File: config.mk
export PLATFORM = ihp-sg13g2
export DESIGN_NAME = tdc_pulse_pair_gen
export DESIGN_NICKNAME = d
export VERILOG_FILES = /design/src/rtl/tdc_pulse_pair_gen.sv
export SDC_FILE = /design/constraint.sdc
export NUM_CORES = 1
export LEC_CHECK = 0
export ABC_AREA = 1
export BUFFER_PORTS_ARGS = -buffer_cell sg13g2_buf_4
export CORE_ASPECT_RATIO = 0.75
export CORE_MARGIN = 20
export CORE_UTILIZATION = 30
export CTS_BUF_LIST = sg13g2_buf_2
export DETAILED_ROUTE_END_ITERATION = 8
export PLACE_DENSITY = 0.42
export SYNTH_ARGS = -nofsm -noshare
export SYNTH_HDL_FRONTEND = slang
export SYNTH_SLANG_ARGS = --single-unit
File: constraint.sdc
create_clock -name clk -period 6.94 [get_ports clk]
set_input_delay 0.694 -clock clk [delete_from_list [all_inputs] [get_ports clk]]
set_output_delay 0.694 -clock clk [all_outputs]
set_load 0.05 [all_outputs]
File: src/rtl/tdc_pulse_pair_gen.sv
// Start/stop pulse-pair generator for TDC bring-up: emits bursts of pairs with a
// cycle-exact interval and period. Optional interval sweep under TDC_PULSE_GEN_SWEEP_EN.
module tdc_pulse_pair_gen #(
    parameter int CNT_WIDTH          = 16,
    parameter int PULSE_WIDTH_CYCLES = 4,
    parameter int CLOCK_PERIOD_PS    = 10000
) (
    input  logic                 clk,
    input  logic                 rst_n,
    input  logic                 cfg_valid,
    output logic                 cfg_ready,
    input  logic [CNT_WIDTH-1:0] cfg_interval,
    input  logic [CNT_WIDTH-1:0] cfg_period,
    input  logic [CNT_WIDTH-1:0] cfg_count,
    input  logic [CNT_WIDTH-1:0] cfg_step,
    input  logic                 abort,
    output logic                 tdc_start_out,
    output logic                 tdc_stop_out,
    output logic                 busy,
    output logic                 done,
    output logic                 cfg_error,
    output logic [CNT_WIDTH-1:0] pair_count,
    output logic [31:0]          expected_ps
);

    typedef enum logic {
        S_IDLE,
        S_RUN
    } state_t;

    // One extra bit so interval + pulse width never wraps in the comparisons.
    localparam logic [CNT_WIDTH:0]   PW_EXT = (CNT_WIDTH + 1)'(PULSE_WIDTH_CYCLES);
    localparam logic [31:0]          CLK_PS = 32'(CLOCK_PERIOD_PS);
    localparam logic [CNT_WIDTH-1:0] ONE    = CNT_WIDTH'(1);

    function automatic logic start_at(input logic [CNT_WIDTH-1:0] ph);
        return {1'b0, ph} < PW_EXT;
    endfunction

    function automatic logic stop_at(input logic [CNT_WIDTH-1:0] ph,
                                     input logic [CNT_WIDTH-1:0] iv);
        return ({1'b0, ph} >= {1'b0, iv}) && ({1'b0, ph} < ({1'b0, iv} + PW_EXT));
    endfunction

    function automatic logic cfg_ok(input logic [CNT_WIDTH-1:0] iv,
                                    input logic [CNT_WIDTH-1:0] pd);
        return (iv != '0) && ({1'b0, pd} > ({1'b0, iv} + PW_EXT));
    endfunction

    state_t               state_q, state_d;
    logic [CNT_WIDTH-1:0] ph_q, ph_d;
    logic [CNT_WIDTH-1:0] interval_q, interval_d;
    logic [CNT_WIDTH-1:0] period_q, period_d;
    logic [CNT_WIDTH-1:0] count_q, count_d;
    logic [CNT_WIDTH-1:0] pair_count_q, pair_count_d;
    logic                 start_q, start_d;
    logic                 stop_q, stop_d;
    logic                 busy_q, busy_d;
    logic                 done_q, done_d;
    logic                 cfg_error_q, cfg_error_d;
    logic                 cfg_ready_q, cfg_ready_d;
    logic [31:0]          expected_ps_q, expected_ps_d;

    logic                 accept;
    logic                 accept_ok;
    logic [CNT_WIDTH-1:0] iv_next;
    logic                 sweep_fail;

    assign accept    = (state_q == S_IDLE) && cfg_valid && cfg_ready_q;
    assign accept_ok = accept && cfg_ok(cfg_interval, cfg_period);

`ifdef TDC_PULSE_GEN_SWEEP_EN
    logic [CNT_WIDTH-1:0] step_q, step_d;
    logic [CNT_WIDTH:0]   iv_sum;

    always_comb begin
        step_d = step_q;
        if (accept_ok) begin
            step_d = cfg_step;
        end
    end

    always_ff @(posedge clk or negedge rst_n) begin
        if (!rst_n) begin
            step_q <= '0;
        end else begin
            step_q <= step_d;
        end
    end

    // The carry bit flags a sweep that would overflow the interval counter.
    assign iv_sum     = {1'b0, interval_q} + {1'b0, step_q};
    assign iv_next    = iv_sum[CNT_WIDTH-1:0];
    assign sweep_fail = iv_sum[CNT_WIDTH] || !cfg_ok(iv_next, period_q);
`else
    logic unused_step;

    assign unused_step = ^cfg_step;
    assign iv_next     = interval_q;
    assign sweep_fail  = 1'b0;
`endif

    // NOTE: every signal gets a default before the case so no path leaves a latch.
    always_comb begin
        state_d       = state_q;
        ph_d          = ph_q;
        interval_d    = interval_q;
        period_d      = period_q;
        count_d       = count_q;
        pair_count_d  = pair_count_q;
        expected_ps_d = expected_ps_q;
        start_d       = 1'b0;
        stop_d        = 1'b0;
        done_d        = 1'b0;
        cfg_error_d   = 1'b0;

        case (state_q)
            S_IDLE: begin
                if (accept_ok) begin
                    state_d       = S_RUN;
                    interval_d    = cfg_interval;
                    period_d      = cfg_period;
                    count_d       = cfg_count;
                    pair_count_d  = '0;
                    ph_d          = '0;
                    start_d       = start_at('0);
                    stop_d        = stop_at('0, cfg_interval);
                    expected_ps_d = 32'(cfg_interval) * CLK_PS;
                end else if (accept) begin
                    cfg_error_d = 1'b1;
                end
            end

            S_RUN: begin
                if (abort) begin
                    state_d = S_IDLE;
                end else if (ph_q == period_q - ONE) begin
                    pair_count_d = pair_count_q + ONE;
                    if ((count_q != '0) && (pair_count_d == count_q)) begin
                        state_d = S_IDLE;
                        done_d  = 1'b1;
                    end else if (sweep_fail) begin
                        state_d     = S_IDLE;
                        done_d      = 1'b1;
                        cfg_error_d = 1'b1;
                    end else begin
                        ph_d          = '0;
                        interval_d    = iv_next;
                        start_d       = start_at('0);
                        stop_d        = stop_at('0, iv_next);
                        expected_ps_d = 32'(iv_next) * CLK_PS;
                    end
                end else begin
                    ph_d    = ph_q + ONE;
                    start_d = start_at(ph_d);
                    stop_d  = stop_at(ph_d, interval_q);
                end
            end

            default: state_d = S_IDLE;
        endcase

        busy_d      = (state_d == S_RUN);
        cfg_ready_d = (state_d == S_IDLE);
    end

    // NOTE: sequential state uses non-blocking assignments only, so all flops
    // sample the same pre-edge values regardless of statement order.
    always_ff @(posedge clk or negedge rst_n) begin
        if (!rst_n) begin
            state_q       <= S_IDLE;
            ph_q          <= '0;
            interval_q    <= '0;
            period_q      <= '0;
            count_q       <= '0;
            pair_count_q  <= '0;
            start_q       <= 1'b0;
            stop_q        <= 1'b0;
            busy_q        <= 1'b0;
            done_q        <= 1'b0;
            cfg_error_q   <= 1'b0;
            cfg_ready_q   <= 1'b1;
            expected_ps_q <= '0;
        end else begin
            state_q       <= state_d;
            ph_q          <= ph_d;
            interval_q    <= interval_d;
            period_q      <= period_d;
            count_q       <= count_d;
            pair_count_q  <= pair_count_d;
            start_q       <= start_d;
            stop_q        <= stop_d;
            busy_q        <= busy_d;
            done_q        <= done_d;
            cfg_error_q   <= cfg_error_d;
            cfg_ready_q   <= cfg_ready_d;
            expected_ps_q <= expected_ps_d;
        end
    end

    assign cfg_ready     = cfg_ready_q;
    assign tdc_start_out = start_q;
    assign tdc_stop_out  = stop_q;
    assign busy          = busy_q;
    assign done          = done_q;
    assign cfg_error     = cfg_error_q;
    assign pair_count    = pair_count_q;
    assign expected_ps   = expected_ps_q;

endmodule
# Word level (Yosys, flattened, before mapping)
# Cells that the tools add are included.
# W data, S select, Z words.
[totals] elab_cells=86 output_inout_bits=54 input_bits=68 register_bits=118
[classes] magnitude_cmp=8 n_mux=35 eq_ne=7 addsub=5 n_bitwise=2 mul=2 n_reduce_logical=15
[op_table] cell="$mux W16" count=8
[op_table] cell="$mux W32" count=4
[op_table] cell="$pmux W16 S2" count=2
[op_table] cell="$pmux W32 S2" count=1
[op_table] cell="$mul A16 B10 Y26 const B" count=2
[op_table] cell="$add A16 B3 Y17 const B" count=2
[op_table] cell="$lt A1 B17 Y1 const A" count=2
[op_table] cell="$add A16 B1 Y16 const B" count=2
[op_table] cell="$eq A16 B16 Y1" count=2
[op_table] cell="$ge A1 B16 Y1 const A" count=2
[op_table] cell="$reduce_bool A16 Y1" count=2
[op_table] cell="$gt A16 B17 Y1" count=1
[op_table] cell="$lt A16 B17 Y1" count=1
[op_table] cell="$ge A16 B16 Y1" count=1
[op_table] cell="$lt A16 B3 Y1 const B" count=1
[op_table] cell="$mux W1" count=16
[op_table] cell="$sub A16 B1 Y16 const B" count=1
[op_table] cell="$logic_and A1 B1 Y1" count=8
[op_table] cell="$pmux W1 S2" count=4
[op_table] cell="$ne A2 B2 Y1 const B" count=3
[op_table] cell="$reduce_and A3 Y1" count=2
[op_table] cell="$reduce_and A2 Y1" count=2
[op_table] cell="$reduce_and A4 Y1" count=1
[op_table] cell="$ne A3 B3 Y1 const B" count=1
[op_table] cell="2 further kinds" count=3

# Logic depth before layout (Yosys ltp)
# Gate-level depths: netlist of the first run.
[logic_depth] ltp_word=8 mapped_depth=36 mapped_depth_nobuf=34

# Worst setup path before layout of the first run
# No wires, ideal clock.
[synth_timing] path_type="input-to-reg" startpoint="input cfg_interval[2]" endpoint="register expected_ps_q[11] (netlist: expected_ps[11])" setup_ps=123 t_arrival_ps=2696 stages=27 path_slack_ps=4121 required_time_ps=6817 n_path_buf=6 cell_sequence="buf_8 nand2_1 buf_4 nor2_2 nand2_1 nor2_2 inv_1 nor2_1 nand2_2 nor2_2 xnor2_1 nand2_1 o21ai_1 o21ai_1 o21ai_1 o21ai_1 nand3_1 nand2_1 buf_4 inv_1 nor2_1 nor2_2 buf_8 nand2_2 buf_4 buf_8 mux2_1"
[synth_between] elab_chain_len=6 elab_cells_between_ends=10 classes_between="1 x add/sub; 1 x mul; 1 x order compare; 1 x eq/ne; 2 x mux; 4 x reduce/logical"
[synth_rtl] item="start: declaration" line_no="12" source="input logic [CNT_WIDTH-1:0] cfg_interval,"
[synth_rtl] item="$add A16 B3 Y17" line_no="47" source="return (iv != '0) && ({1'b0, pd} > ({1'b0, iv} + PW_EXT));"
[synth_rtl] item="$gt A16 B17 Y1" line_no="47"
[synth_rtl] item="$logic_and A1 B1 Y1" line_no="47"
[synth_rtl] item="$logic_and A1 B1 Y1" line_no="70" source="assign accept_ok = accept && cfg_ok(cfg_interval, cfg_period);"
[synth_rtl] item="$ne A2 B2 Y1 (no source line)"
[synth_rtl] item="$reduce_and A4 Y1 (no source line)"
[synth_rtl] item="end signal: assignment" line_no="197" source="expected_ps_q <= expected_ps_d;"
[synth_rtl] item="end: declaration" line_no="62" source="logic [31:0] expected_ps_q, expected_ps_d;"
# Several ways; a longest one is shown, not always the timed one. The select of a mux whose other input is x is not followed.
# A chain may end at the register's enable or synchronous reset.

# Final worst setup path of the first run
[layout_timing] startpoint="register period_q[0]" endpoint="register expected_ps_q[10] (netlist: expected_ps[10])"
[layout_between] elab_chain_len=4
[layout_rtl] item="start: declaration" line_no="53" source="logic [CNT_WIDTH-1:0] period_q, period_d;"
[layout_rtl] item="start signal: assignment" line_no="188" source="period_q <= period_d;"
[layout_rtl] item="$sub A16 B1 Y16" line_no="137" source="end else if (ph_q == period_q - ONE) begin"
[layout_rtl] item="$eq A16 B16 Y1" line_no="137"
[layout_rtl] item="$ne A2 B1 Y1 (no source line)"
[layout_rtl] item="$reduce_and A4 Y1 (no source line)"
# No other way between the ends.

==> impl_results.md, run 1 <==
- Status: complete, but fails checks
- Failing checks: max-fanout violations
- Hold buffer count at CTS: 0
- Sequential cell area fraction in the yosys report: 22.6%
- Antenna Cells: 0
- Synth top area cells: dfrbpq_1 (23%), nand2_1 (15%), xnor2_1 (10%), nand3_1 (6.9%), nor2_1 (5.7%)
- Via density: 5.81
- Die Footprint: 105000 µm²
- Core area: 79300 µm²
- Tap cells: 0
- Max IR drop VDD: 11100 µV
- Net Switching: 0.00292 W
- FF-to-FF setup slack: 3.15 ns
- Clock Tree Buf Depth: 2
- Post-synth top cells: nand2_1 (485), inv_1 (229), nor2_1 (189)
- Starting Density: 30.6%
- Hold Path Sink: expected_ps[21]
- First-pass GRT wire length: 92.0 mm
- Reg2reg start: period_q[0]
- Final Skew: 0.0450 ns
- Fin crit period: 3.79 ns
- Post-CTS Setup Bufs: 0
- Die Ht: 286 µm
- Switching share of power: 51.8%
- Post-DP HPWL: 52.2 mm
- Reg clk slew, reported paths: 0.09 ns
- Total grt overflow: 0
- Die X-Extent: 368 µm
- Combinational Power Share: 73.1%
- Unrepaired setup endpoints after global routing: no
- Largest area contributor in the netlist: dfrbpq_1
- Sequential share of power: 23.2%
- Starting DRT DRC Count: 448
- Min-delay src: expected_ps[21]
- CP endpoint kind: flip-flop
- Clk root buf: buf_2
- Number of global-route vias before repair: 13536
- Share of the synthesized area in the top cell type: 22.6%
- Cells after synthesis: 2141
- Most used DFF post-synth: dfrbpq_1
- CTS Sinks: 112
- Port Buffers: 99
- Max-fanout violation count: 1
- Clock network power share: 3.7%
- CP Data Arrival Time: 4.07 ns
- Max Slew Vio Count: 0
- Area delta synth->final: 2.45%
- Hold Path Stages: 2
- Slew margin rel.: 77.9%
- Initial antenna violation count: 1
- Fmax: 264 MHz
- Critical path required time: 7.22 ns
- Leakage Power: 3460 nW
- CTS tree: built
- Reg area: 5490 µm²
- Setup WS pre-CTS: 2.65 ns
- Highest-delay cell along the critical path: nor4_2
- Count of yosys warnings during synthesis: 1
- Setup ws final: 3.15 ns
- Final TNS setup: 0 ns
- Mapped Area: 24300 µm²
- Max-Cap Viols: 0
- Post-route DRC: 0
- P per Cell Area: 227 nW/µm²
- Synth Register Bits: 112
- Wirelength, routed: 61.0 mm
- Via count: 12928
- I/O pins: 122
- Worst reg-to-reg path cell count: 31
- Total internal power: 0.00271 W
- Final Wtd Congestion: 0.502
- Fill cells: 5595
- Reg2reg end: expected_ps[10]
- Period utilization: 54.6%
- Rows: 64
- Critical path's most frequent cell: nor2_2
- Count leader, synth: nand2_1
- Post_cts resized: 0
- CP Class: reg -> reg
- # setup viols final: 0
- # H-tree levels: 4
- Non-Filler Instances: 2227
- All-Layer GR Usage: 7.58%
- Final hold slack: 0.306 ns
- Netlist cell types: 38
- Final Hold Fails: 0
- Inst Count DP: 2210
- Clock buffer count from CTS: 17
- Min-Delay Path Class: reg -> reg
- Later-pin clock latency in the skew report: 0.43 ns
- Wire length per cell: 27.4 µm
- Biggest cell delay along the critical path: 0.32 ns
- Maximum number of pins on one net before global-route repair: 17
- ANT nets after route: 0
- Highest net fanout along the worst path: 8
- Total Power Consumption: 0.00564 W
- Area used by multi-input combinational logic: 15600 µm²
- Kind of start point of the critical path: flip-flop
- Drt first pass iters: 4
- Syn Area/Cell: 11.3 µm²
- Share of cells above drive strength 1: 12.3%
- Nets: 2297
- Worst-margin pin slew: 0.554 ns
## worst max path at each step
| stage | startpoint | endpoint | slack, ns | cells past startpoint |
|---|---|---|---|---|
| floorplan | cfg_interval[2] | expected_ps[11] | 4.12 | 27 |
| global placement | cfg_interval[2] | expected_ps[9] | 2.65 | 27 |
| detailed placement | cfg_interval[2] | expected_ps[9] | 2.65 | 27 |
| CTS | period_q[0] | expected_ps[9] | 3.00 | 31 |
| global route | period_q[0] | expected_ps[10] | 2.63 | 31 |
| finish | period_q[0] | expected_ps[10] | 3.15 | 31 |
## sequential cells by signal, summed over array words and instances (netlist names)
signal,count
busy,1
cfg_error,1
cfg_ready,1
count_q,16
done,1
expected_ps,26
interval_q,16
pair_count,16
period_q,16
ph_q,16
tdc_start_out,1
tdc_stop_out,1
## stage by stage
stage                     utilization [%]  cell area [µm²]
after global routing                 31.4            24900
after CTS                            31.4            24900
after global placement               31.2            24700
after floorplan                         -            24300
final                                31.4            24900
after detailed placement             31.2            24700
## critical path: cells and delay by family, from the launching register on
family	cells	cell delay, ns
AOI/OAI and AO/OA	2	0.24
and+or+nand+nor	16	2.06
xor gates and xnor gates	1	0.06
DFF	1	0.25
buffers and inverters	12	1.10
## routing by layer
metal,vias to the layer above,routed length [µm],global-route usage [%]
Metal5,-,14,0
Metal3,119,32100,14.7
Metal2,5814,28100,15.7
Metal4,2,752,0.00813
Metal1,6993,-,-
## power by group through the flow
stage | clock network (W) | logic [W] | registers [W]
3_3_place_gp | 0 | 0.00410 | 0.00134
5_1_grt | 0.000238 | 0.00465 | 0.00133
3_5_place_dp | 0 | 0.00412 | 0.00134
2_1_floorplan | 0 | 0.00325 | 0.00136
4_1_cts | 0.000215 | 0.00413 | 0.00131
6_report | 0.000208 | 0.00412 | 0.00131
## layout make-up
cell class              instances  area share [%]
tie cells                       6           0.175
inverters                     270            6.50
flip-flops and latches        112            22.1
clock buffers                  17           0.620
repair buffers                170            7.85
multi-input cells            1652            62.8
## kinds of logic after synthesis
group	synth area share, %
buf+inv	13.0
simple gates	38.6
xor+xnor	12.3
flops	22.6
other cells	0.0299
mux	2.02
compound gates	11.4
## layout by cell type (no fill, tap or decap), drive strengths merged
master / instances
nand2: 555
inv: 270
nor2: 216
buf: 187
nand3: 185
xnor2: 168
o21ai: 136
a21oi: 119
dfrbpq: 112
nand2b: 68
xor2: 38
mux2: 27
nor2b: 24
a22oi: 23
and2: 22
nor4: 18
nand4: 16
nor3: 13
a21o: 11
nand3b: 8
tielo: 6
or2: 2
a221oi: 2
and3: 1
(Power assumes the default switching activity.)
==> run 2, diff against run 1 <==
--- a/config.mk
+++ b/config.mk
@@ -12,7 +12,7 @@
 export CORE_UTILIZATION = 30
 export CTS_BUF_LIST = sg13g2_buf_2
 export DETAILED_ROUTE_END_ITERATION = 8
-export PLACE_DENSITY = 0.42
+export PLACE_DENSITY = 0.44
 export SYNTH_ARGS = -nofsm -noshare
 export SYNTH_HDL_FRONTEND = slang
 export SYNTH_SLANG_ARGS = --single-unit
==> constraint.sdc (replaced) <==
create_clock -name clk -period 3.16 [get_ports clk]
set_input_delay 0.316 -clock clk [delete_from_list [all_inputs] [get_ports clk]]
set_output_delay 0.316 -clock clk [all_outputs]
set_load 0.05 [all_outputs]
==> run 2 against run 1 <==
Net effect: the flow still finishes with violations (max-fanout violations); fmax grew 33%; sequential share of layout area decreased by 0.32 points; worst setup slack got worse by 2.8 ns; sequential power rose by 120%; flip-flop and latch count stayed put; via count is 1.7% higher; die area unchanged; combinational power grew 120%; critical endpoint is now expected_ps[22]; highest routed layer unchanged.
==> impl_results.md, run 2 (synthesized netlist as in run 1, its figures left out) <==
- Status: complete, but fails checks (unchanged)
- Failing checks: max-fanout violations (unchanged)
- Via count: 13142 (was 12928)
- Final Cell Area: 25300 µm² (was 24900 µm²)
- Max IR drop VDD: 20900 µV (was 11100 µV)
- Min-delay src: cfg_count[3] (was expected_ps[21])
- Metal3 wire len: 32.4 mm (was 32.1 mm)
- Drt first pass iters: 5 (was 4)
- Worst setup startpoint: period_q[1] (was period_q[0])
- Kind of start point of the critical path: flip-flop (unchanged)
- Total grt overflow: 0 (unchanged)
- CP Class: reg -> reg (unchanged)
- DRT Metal2 WL: 28.8 mm (was 28.1 mm)
- Max-Cap Viols: 0 (unchanged)
- Max FFs per register: 26 (unchanged)
- All-Layer GR Usage: 7.65% (was 7.58%)
- Final Hold Fails: 0 (unchanged)
- Initial antenna violation count: 1 (unchanged)
- I/O pins: 122 (unchanged)
- Reg2reg start: period_q[1] (was period_q[0])
- Critical path required time: 3.45 ns (was 7.22 ns)
- Area delta synth->final: 4.28% (was 2.45%)
- Final hold slack: 0.0757 ns (was 0.306 ns)
- Reg clk slew, reported paths: 0.10 ns (was 0.09 ns)
- Biggest cell delay along the critical path: 0.25 ns (was 0.32 ns)
- Rows: 64 (unchanged)
- Placed cell areas: 24900 µm² (was 24700 µm²)
- Die Footprint: 105000 µm² (unchanged)
- Post-route DRC: 0 (unchanged)
- Die Ht: 286 µm (unchanged)
- First-pass GRT wire length: 93.1 mm (was 92.0 mm)
- Starting DRT DRC Count: 497 (was 448)
- Fin crit period: 2.86 ns (was 3.79 ns)
- Number of global-route vias before repair: 13642 (was 13536)
- # H-tree levels: 4 (unchanged)
- Most frequent cells in the layout: nand2_1 (484), inv_1 (229), nor2_1 (188) (was nand2_1 (485), inv_1 (229), nor2_1 (189))
- Fill cells: 5580 (was 5595)
- Clock Tree Buf Depth: 2 (unchanged)
- Combinational Power Share: 73.0% (was 73.1%)
- Total internal power: 0.00601 W (was 0.00271 W)
- Highest-delay cell along the critical path: dfrbpq_1 (was nor4_2)
- Clk root buf: buf_2 (unchanged)
- P per Cell Area: 494 nW/µm² (was 227 nW/µm²)
- Metal3 Use GR: 14.7% (about the same)
- Clock buffer count from CTS: 17 (unchanged)
- Critical path's most frequent cell: nor2_2 (unchanged)
- Switching share of power: 51.9% (was 51.8%)
- CP Buf/Inv Count: 10 (was 12)
- Largest delay contributor family on the critical path: simple AND/OR/NAND/NOR gates (unchanged)
- Tap cells: 0 (unchanged)
- Wirelength, routed: 62.0 mm (was 61.0 mm)
- Highest net fanout along the worst path: 6 (was 8)
- Most common cell after layout, fill and taps aside: nand2_1 (unchanged)
- Sequential share of power: 23.3% (was 23.2%)
- ANT nets after route: 0 (unchanged)
- Gr busiest metal: Metal2 (unchanged)
- Period utilization: 90.5% (was 54.6%)
- Nets: 2340 (was 2297)
- Port Buffers: 99 (unchanged)
- Worst-margin pin slew: 0.360 ns (was 0.554 ns)
- Antenna Cells: 0 (unchanged)
- Final TNS setup: 0 ns (unchanged)
- # setup viols final: 0 (unchanged)
- Post-DP HPWL: 53.1 mm (was 52.2 mm)
- CTS Sinks: 112 (unchanged)
- CP Data Arrival Time: 3.15 ns (was 4.07 ns)
- Final Wtd Congestion: 0.507 (was 0.502)
- Wire length per cell: 27.3 µm (was 27.4 µm)
- Max Slew Vio Count: 0 (unchanged)
- Later-pin clock latency in the skew report: 0.41 ns (was 0.43 ns)
- Final Skew: 0.0266 ns (was 0.0450 ns)
- Core area: 79300 µm² (unchanged)
- Maximum number of pins on one net before global-route repair: 17 (unchanged)
- Net Switching: 0.00648 W (was 0.00292 W)
- Clock network power share: 3.6% (was 3.7%)
- Max-fanout violation count: 1 (unchanged)
- Global routing usage on Metal2: 15.8% (was 15.7%)
- Leakage Power: 3440 nW (was 3460 nW)
- CP endpoint kind: flip-flop (unchanged)
- Share of cells above drive strength 1: 13.1% (was 12.3%)
- Metal4 routed WL: 749 µm (was 752 µm)
- Fmax: 350 MHz (was 264 MHz)
- CTS tree: built (unchanged)
- Via density: 5.79 (was 5.81)
- Slew margin rel.: 85.6% (was 77.9%)
- Starting Density: 30.6% (unchanged)
- Die X-Extent: 368 µm (unchanged)
- Metal4 usage in global routing: 0.138% (was 0.00813%)
- Min-Delay Path Class: in -> reg (was reg -> reg)
- Unrepaired setup endpoints after global routing: no (unchanged)
run 2: cell types whose count changed in the layout (fill, tap and decap cells not counted), moves of 3 or more:
cell / before / now
buf_2: 17 / 25
dlygate4sd3_1: 0 / 7
dfrbpq_1: 112 / 102
buf_4: 99 / 102
dfrbpq_2: 0 / 10
buf_1: 71 / 96
run 2: worst paths after layout:
| path | end | slack [ns] | cells after the start |
|---|---|---|---|
| hold reg to reg | ph_q[11] | 0.31 | 2 |
| hold / removal | count_q[3] | 0.08 | 3 |
| max in group asynchronous | expected_ps[8] | 2.18 | 4 |
| setup reg to reg | expected_ps[22] | 0.30 | 29 |
| setup / recovery | expected_ps[22] | 0.30 | 29 |
| min in group asynchronous | count_q[3] | 0.12 | 1 |
run 2: power groups by stage:
stage	sequential (W)	combinational (W)	clock [W]
floorplan	0.00298	0.00713	0
global placement	0.00297	0.00899	0
detailed placement	0.00297	0.00907	0
CTS	0.00292	0.00911	0.000465
global route	0.00298	0.0102	0.000508
finish	0.00291	0.00912	0.000452
run 2: worst min-delay path, stage by stage:
cell	delay [ns]
buf_4	0.06
nor2_1	0.06
a21oi_1	0.04
run 2: layer usage:
layer | up-vias | part of all wire [%]
Metal4 | 6 | 1.2
Metal3 | 125 | 52
Metal1 | 7090 | -
Metal5 | - | 0.082
Metal2 | 5921 | 46
run 2: final cells by class:
type,instances,area [µm²],area share [%]
flip-flops and latches,112,5500,21.7
repair buffers,213,2360,9.34
clock buffers,17,154,0.609
multi-input cells,1652,15600,61.7
inverters,270,1620,6.39
tie cells,6,43.5,0.172
run 2: timing repair:
item	CTS	global route
gates resized for setup	0	15
hold buffers	1	6
setup buffers	0	9
setup endpoints to repair	0	55
hold endpoints to repair	1	6
run 2: metrics by stage:
stage	power (W)	worst slack (ns)	utilization [%]	std cells
2_1_floorplan	0.0101	0.563	-	2146
3_3_place_gp	0.0120	0.161	31.4	2237
4_1_cts	0.0125	0.0648	31.6	2255
3_5_place_dp	0.0120	0.0915	31.4	2237
6_report	0.0125	0.301	31.9	2270
5_1_grt	0.0137	0.00105	31.9	2270
==> run 3, diff against run 2 <==
--- a/config.mk
+++ b/config.mk
@@ -8,10 +8,11 @@
 export ABC_AREA = 1
 export BUFFER_PORTS_ARGS = -buffer_cell sg13g2_buf_4
 export CORE_ASPECT_RATIO = 0.75
-export CORE_MARGIN = 20
+export CORE_MARGIN = 18
 export CORE_UTILIZATION = 30
 export CTS_BUF_LIST = sg13g2_buf_2
 export DETAILED_ROUTE_END_ITERATION = 8
+export GPL_TIMING_DRIVEN = 0
 export PLACE_DENSITY = 0.44
 export SYNTH_ARGS = -nofsm -noshare
 export SYNTH_HDL_FRONTEND = slang
==> run 3 against run 2 <==
Net effect: the run still ends with max-fanout violations unresolved; fmax decreased by 1.6%; count of clock-buffer cells in the layout stayed put; critical path depth decreased by 3; register-to-register slack lost 0.05 ns; global-route usage up 0.93 points; combinational power is 12% higher; via count grew 4.2%; largest cell class unchanged; highest routed layer is now Metal4.
==> impl_results.md, run 3 (synthesized netlist as in run 1, its figures left out) <==
- Initial antenna violation count: 1 (unchanged)
- Setup ws final: 0.255 ns (was 0.301 ns)
- All-Layer GR Usage: 8.58% (was 7.65%)
- Clock network power share: 3.6% (about the same)
- Wire length per cell: 28.9 µm (was 27.3 µm)
- Via count: 13693 (was 13142)
- Max Slew Vio Count: 0 (unchanged)
- Final Hold Fails: 0 (unchanged)
- ANT nets after route: 0 (unchanged)
- Total grt overflow: 0 (unchanged)
- Drt first pass iters: 4 (was 5)
- Fin crit period: 2.91 ns (was 2.86 ns)
- Rows: 64 (unchanged)
- Highest net fanout along the worst path: 8 (was 6)
- Sequential share of power: 20.4% (was 23.3%)
- Starting Density: 30.6% (unchanged)
- Die X-Extent: 364 µm (was 368 µm)
- Later-pin clock latency in the skew report: 0.44 ns (was 0.41 ns)
- I/O pins: 122 (unchanged)
- Antenna Cells: 0 (unchanged)
- Wirelength, routed: 68.3 mm (was 62.0 mm)
- Leakage Power: 3370 nW (was 3440 nW)
- First-pass GRT wire length: 99.7 mm (was 93.1 mm)
- Most frequent cells in the layout: nand2_1 (481), inv_1 (228), nor2_1 (185), nand3_1 (185), xnor2_1 (168) (was nand2_1 (484), inv_1 (229), nor2_1 (188))
- Unrepaired setup endpoints after global routing: yes (was no)
- Die Ht: 282 µm (was 286 µm)
- Fmax: 344 MHz (was 350 MHz)
- Die Footprint: 103000 µm² (was 105000 µm²)
- # setup viols final: 0 (unchanged)
- Worst reg-to-reg path cell count: 26 (was 29)
- Reg2reg start: interval_q[11] (was period_q[1])
- Core area: 79300 µm² (unchanged)
- Post-route DRC: 0 (unchanged)
- Tap cells: 0 (unchanged)
- Kind of start point of the critical path: flip-flop (unchanged)
- Via density: 5.80 (was 5.79)
- Area used by multi-input combinational logic: 15700 µm² (was 15600 µm²)
- # H-tree levels: 4 (unchanged)
- CP endpoint kind: flip-flop (unchanged)
- CP Data Arrival Time: 3.22 ns (was 3.15 ns)
- Maximum number of pins on one net before global-route repair: 17 (unchanged)
- Worst setup startpoint: interval_q[11] (was period_q[1])
- Crit path capture: expected_ps[28] (was expected_ps[22])
- Max FFs per register: 26 (unchanged)
- Top Metal Used: Metal4 (was Metal5)
- P per Cell Area: 499 nW/µm² (was 494 nW/µm²)
- Worst-margin pin slew: 0.428 ns (was 0.360 ns)
- Combinational Power Share: 76.0% (was 73.0%)
- Final Skew: 0.0414 ns (was 0.0266 ns)
- Net Switching: 0.00683 W (was 0.00648 W)
- Min-Delay Path Class: in -> reg (unchanged)
- Switching share of power: 50.9% (was 51.9%)
- Port Buffers: 83 (was 99)
- CP Class: reg -> reg (unchanged)
- Failing checks: max-fanout violations (unchanged)
- Max-fanout violation count: 1 (unchanged)
- Reg clk slew, reported paths: 0.10 ns (about the same)
- Area delta synth->final: 10.7% (was 4.28%)
- Status: complete, but fails checks (unchanged)
- Share of cells above drive strength 1: 15.8% (was 13.1%)
- Fin util: 33.9% (was 31.9%)
- Metal3 wire len: 36.2 mm (was 32.4 mm)
- Post-DP HPWL: 58.4 mm (was 53.1 mm)
- Clk root buf: buf_2 (unchanged)
- CTS tree: built (unchanged)
- Max-Cap Viols: 0 (unchanged)
- Final Wtd Congestion: 0.494 (was 0.507)
- Metal4 routed WL: 1.22 mm (was 749 µm)
- Max IR drop VDD: 25300 µV (was 20900 µV)
- Period utilization: 91.9% (was 90.5%)
- Clock buffer count from CTS: 17 (unchanged)
- Total internal power: 0.00659 W (was 0.00601 W)
- Starting DRT DRC Count: 579 (was 497)
- Fill cells: 5472 (was 5580)
- Most common cell after layout, fill and taps aside: nand2_1 (unchanged)
- CTS Sinks: 112 (unchanged)
- Reg area: 5500 µm² (about the same)
- Critical path required time: 3.47 ns (was 3.45 ns)
- Slew margin rel.: 82.9% (was 85.6%)
- Reg2reg end: expected_ps[28] (was expected_ps[22])
- Number of global-route vias before repair: 13879 (was 13642)
- DRT Metal2 WL: 30.8 mm (was 28.8 mm)
- Clock Tree Buf Depth: 2 (unchanged)
- Setup WS pre-CTS: -0.404 ns (was 0.0915 ns)
- FF-to-FF setup slack: 0.25 ns (was 0.30 ns)
- Nets: 2429 (was 2340)
==> run 3: worst min-delay path by stage <==
stage / from / to / slack [ns] / cells past startpoint
2_1_floorplan: ph_q[8] / ph_q[8] / 0.27 / 2
3_3_place_gp: ph_q[9] / ph_q[9] / 0.28 / 2
3_5_place_dp: ph_q[11] / ph_q[11] / 0.29 / 2
4_1_cts: cfg_count[5] / count_q[5] / 0.01 / 2
5_1_grt: cfg_period[1] / period_q[1] / 0.0005 / 2
6_report: cfg_count[3] / count_q[3] / 0.1 / 3
==> run 3: power by group through the flow <==
stage / Sequential [W] / Clock [W] / Combinational (W)
after global placement: 0.00280 / 0 / 0.00961
after detailed placement: 0.00280 / 0 / 0.00978
final: 0.00274 / 0.000482 / 0.0102
after CTS: 0.00274 / 0.000495 / 0.00982
after global routing: 0.00278 / 0.000543 / 0.0113
after floorplan: 0.00298 / 0 / 0.00713
==> run 3: routing by layer <==
layer	vias to the layer above	global-route usage [%]
Metal2	6232	17.3
Metal1	7270	-
Metal4	0	0.0326
Metal3	191	16.9
Metal5	-	0
==> run 3: final cells by class <==
type	instances	area share (%)
Multi-Input combinational cell	1652	58.2
Sequential cell	112	20.4
Timing Repair Buffer	196	8.73
Inverter	270	6.05
Buffer	106	5.79
Clock buffer	17	0.574
Tie cell	6	0.162
==> run 3: worst max-delay path, stage by stage (launching register included) <==
cell and delay (ns):
dfrbpq_2 0.23, buf_2 0.10, buf_8 0.09, buf_4 0.13
xnor2_1 0.15, xnor2_1 0.14, xnor2_1 0.17, xnor2_1 0.13
buf_1 0.09, a21oi_1 0.12, xor2_1 0.17, xnor2_1 0.13
nor2b_1 0.18, nor2_1 0.06, inv_1 0.11, nor2_2 0.08
a21oi_1 0.13, nand2_1 0.08, nand2_1 0.04, nand2_1 0.05
nand2_1 0.05, nand2_1 0.06, nand2_1 0.04, nand3_1 0.11
nand2_1 0.07, nand2_1 0.05, nand2_1 0.03
==> run 3: metrics by stage <==
step	total power, W	hold WS, ns	cells	instance area (µm²)	setup TNS, ns
2_1_floorplan	0.0101	0.267	2146	24300	0
3_3_place_gp	0.0124	0.281	2229	25500	-0.573
3_5_place_dp	0.0126	0.285	2289	25900	-10.16
4_1_cts	0.0131	0.0112	2310	26200	-0.00504
5_1_grt	0.0146	0.000500	2359	26900	-0.149
6_report	0.0134	0.0967	2359	26900	0
==> run 3: repair_timing <==
item,CTS,global route
resized for setup,5,40
setup buffers,2,30
setup endpoints to repair,53,49
pin swaps,1,29
hold endpoints to repair,2,19
hold buffers,2,19
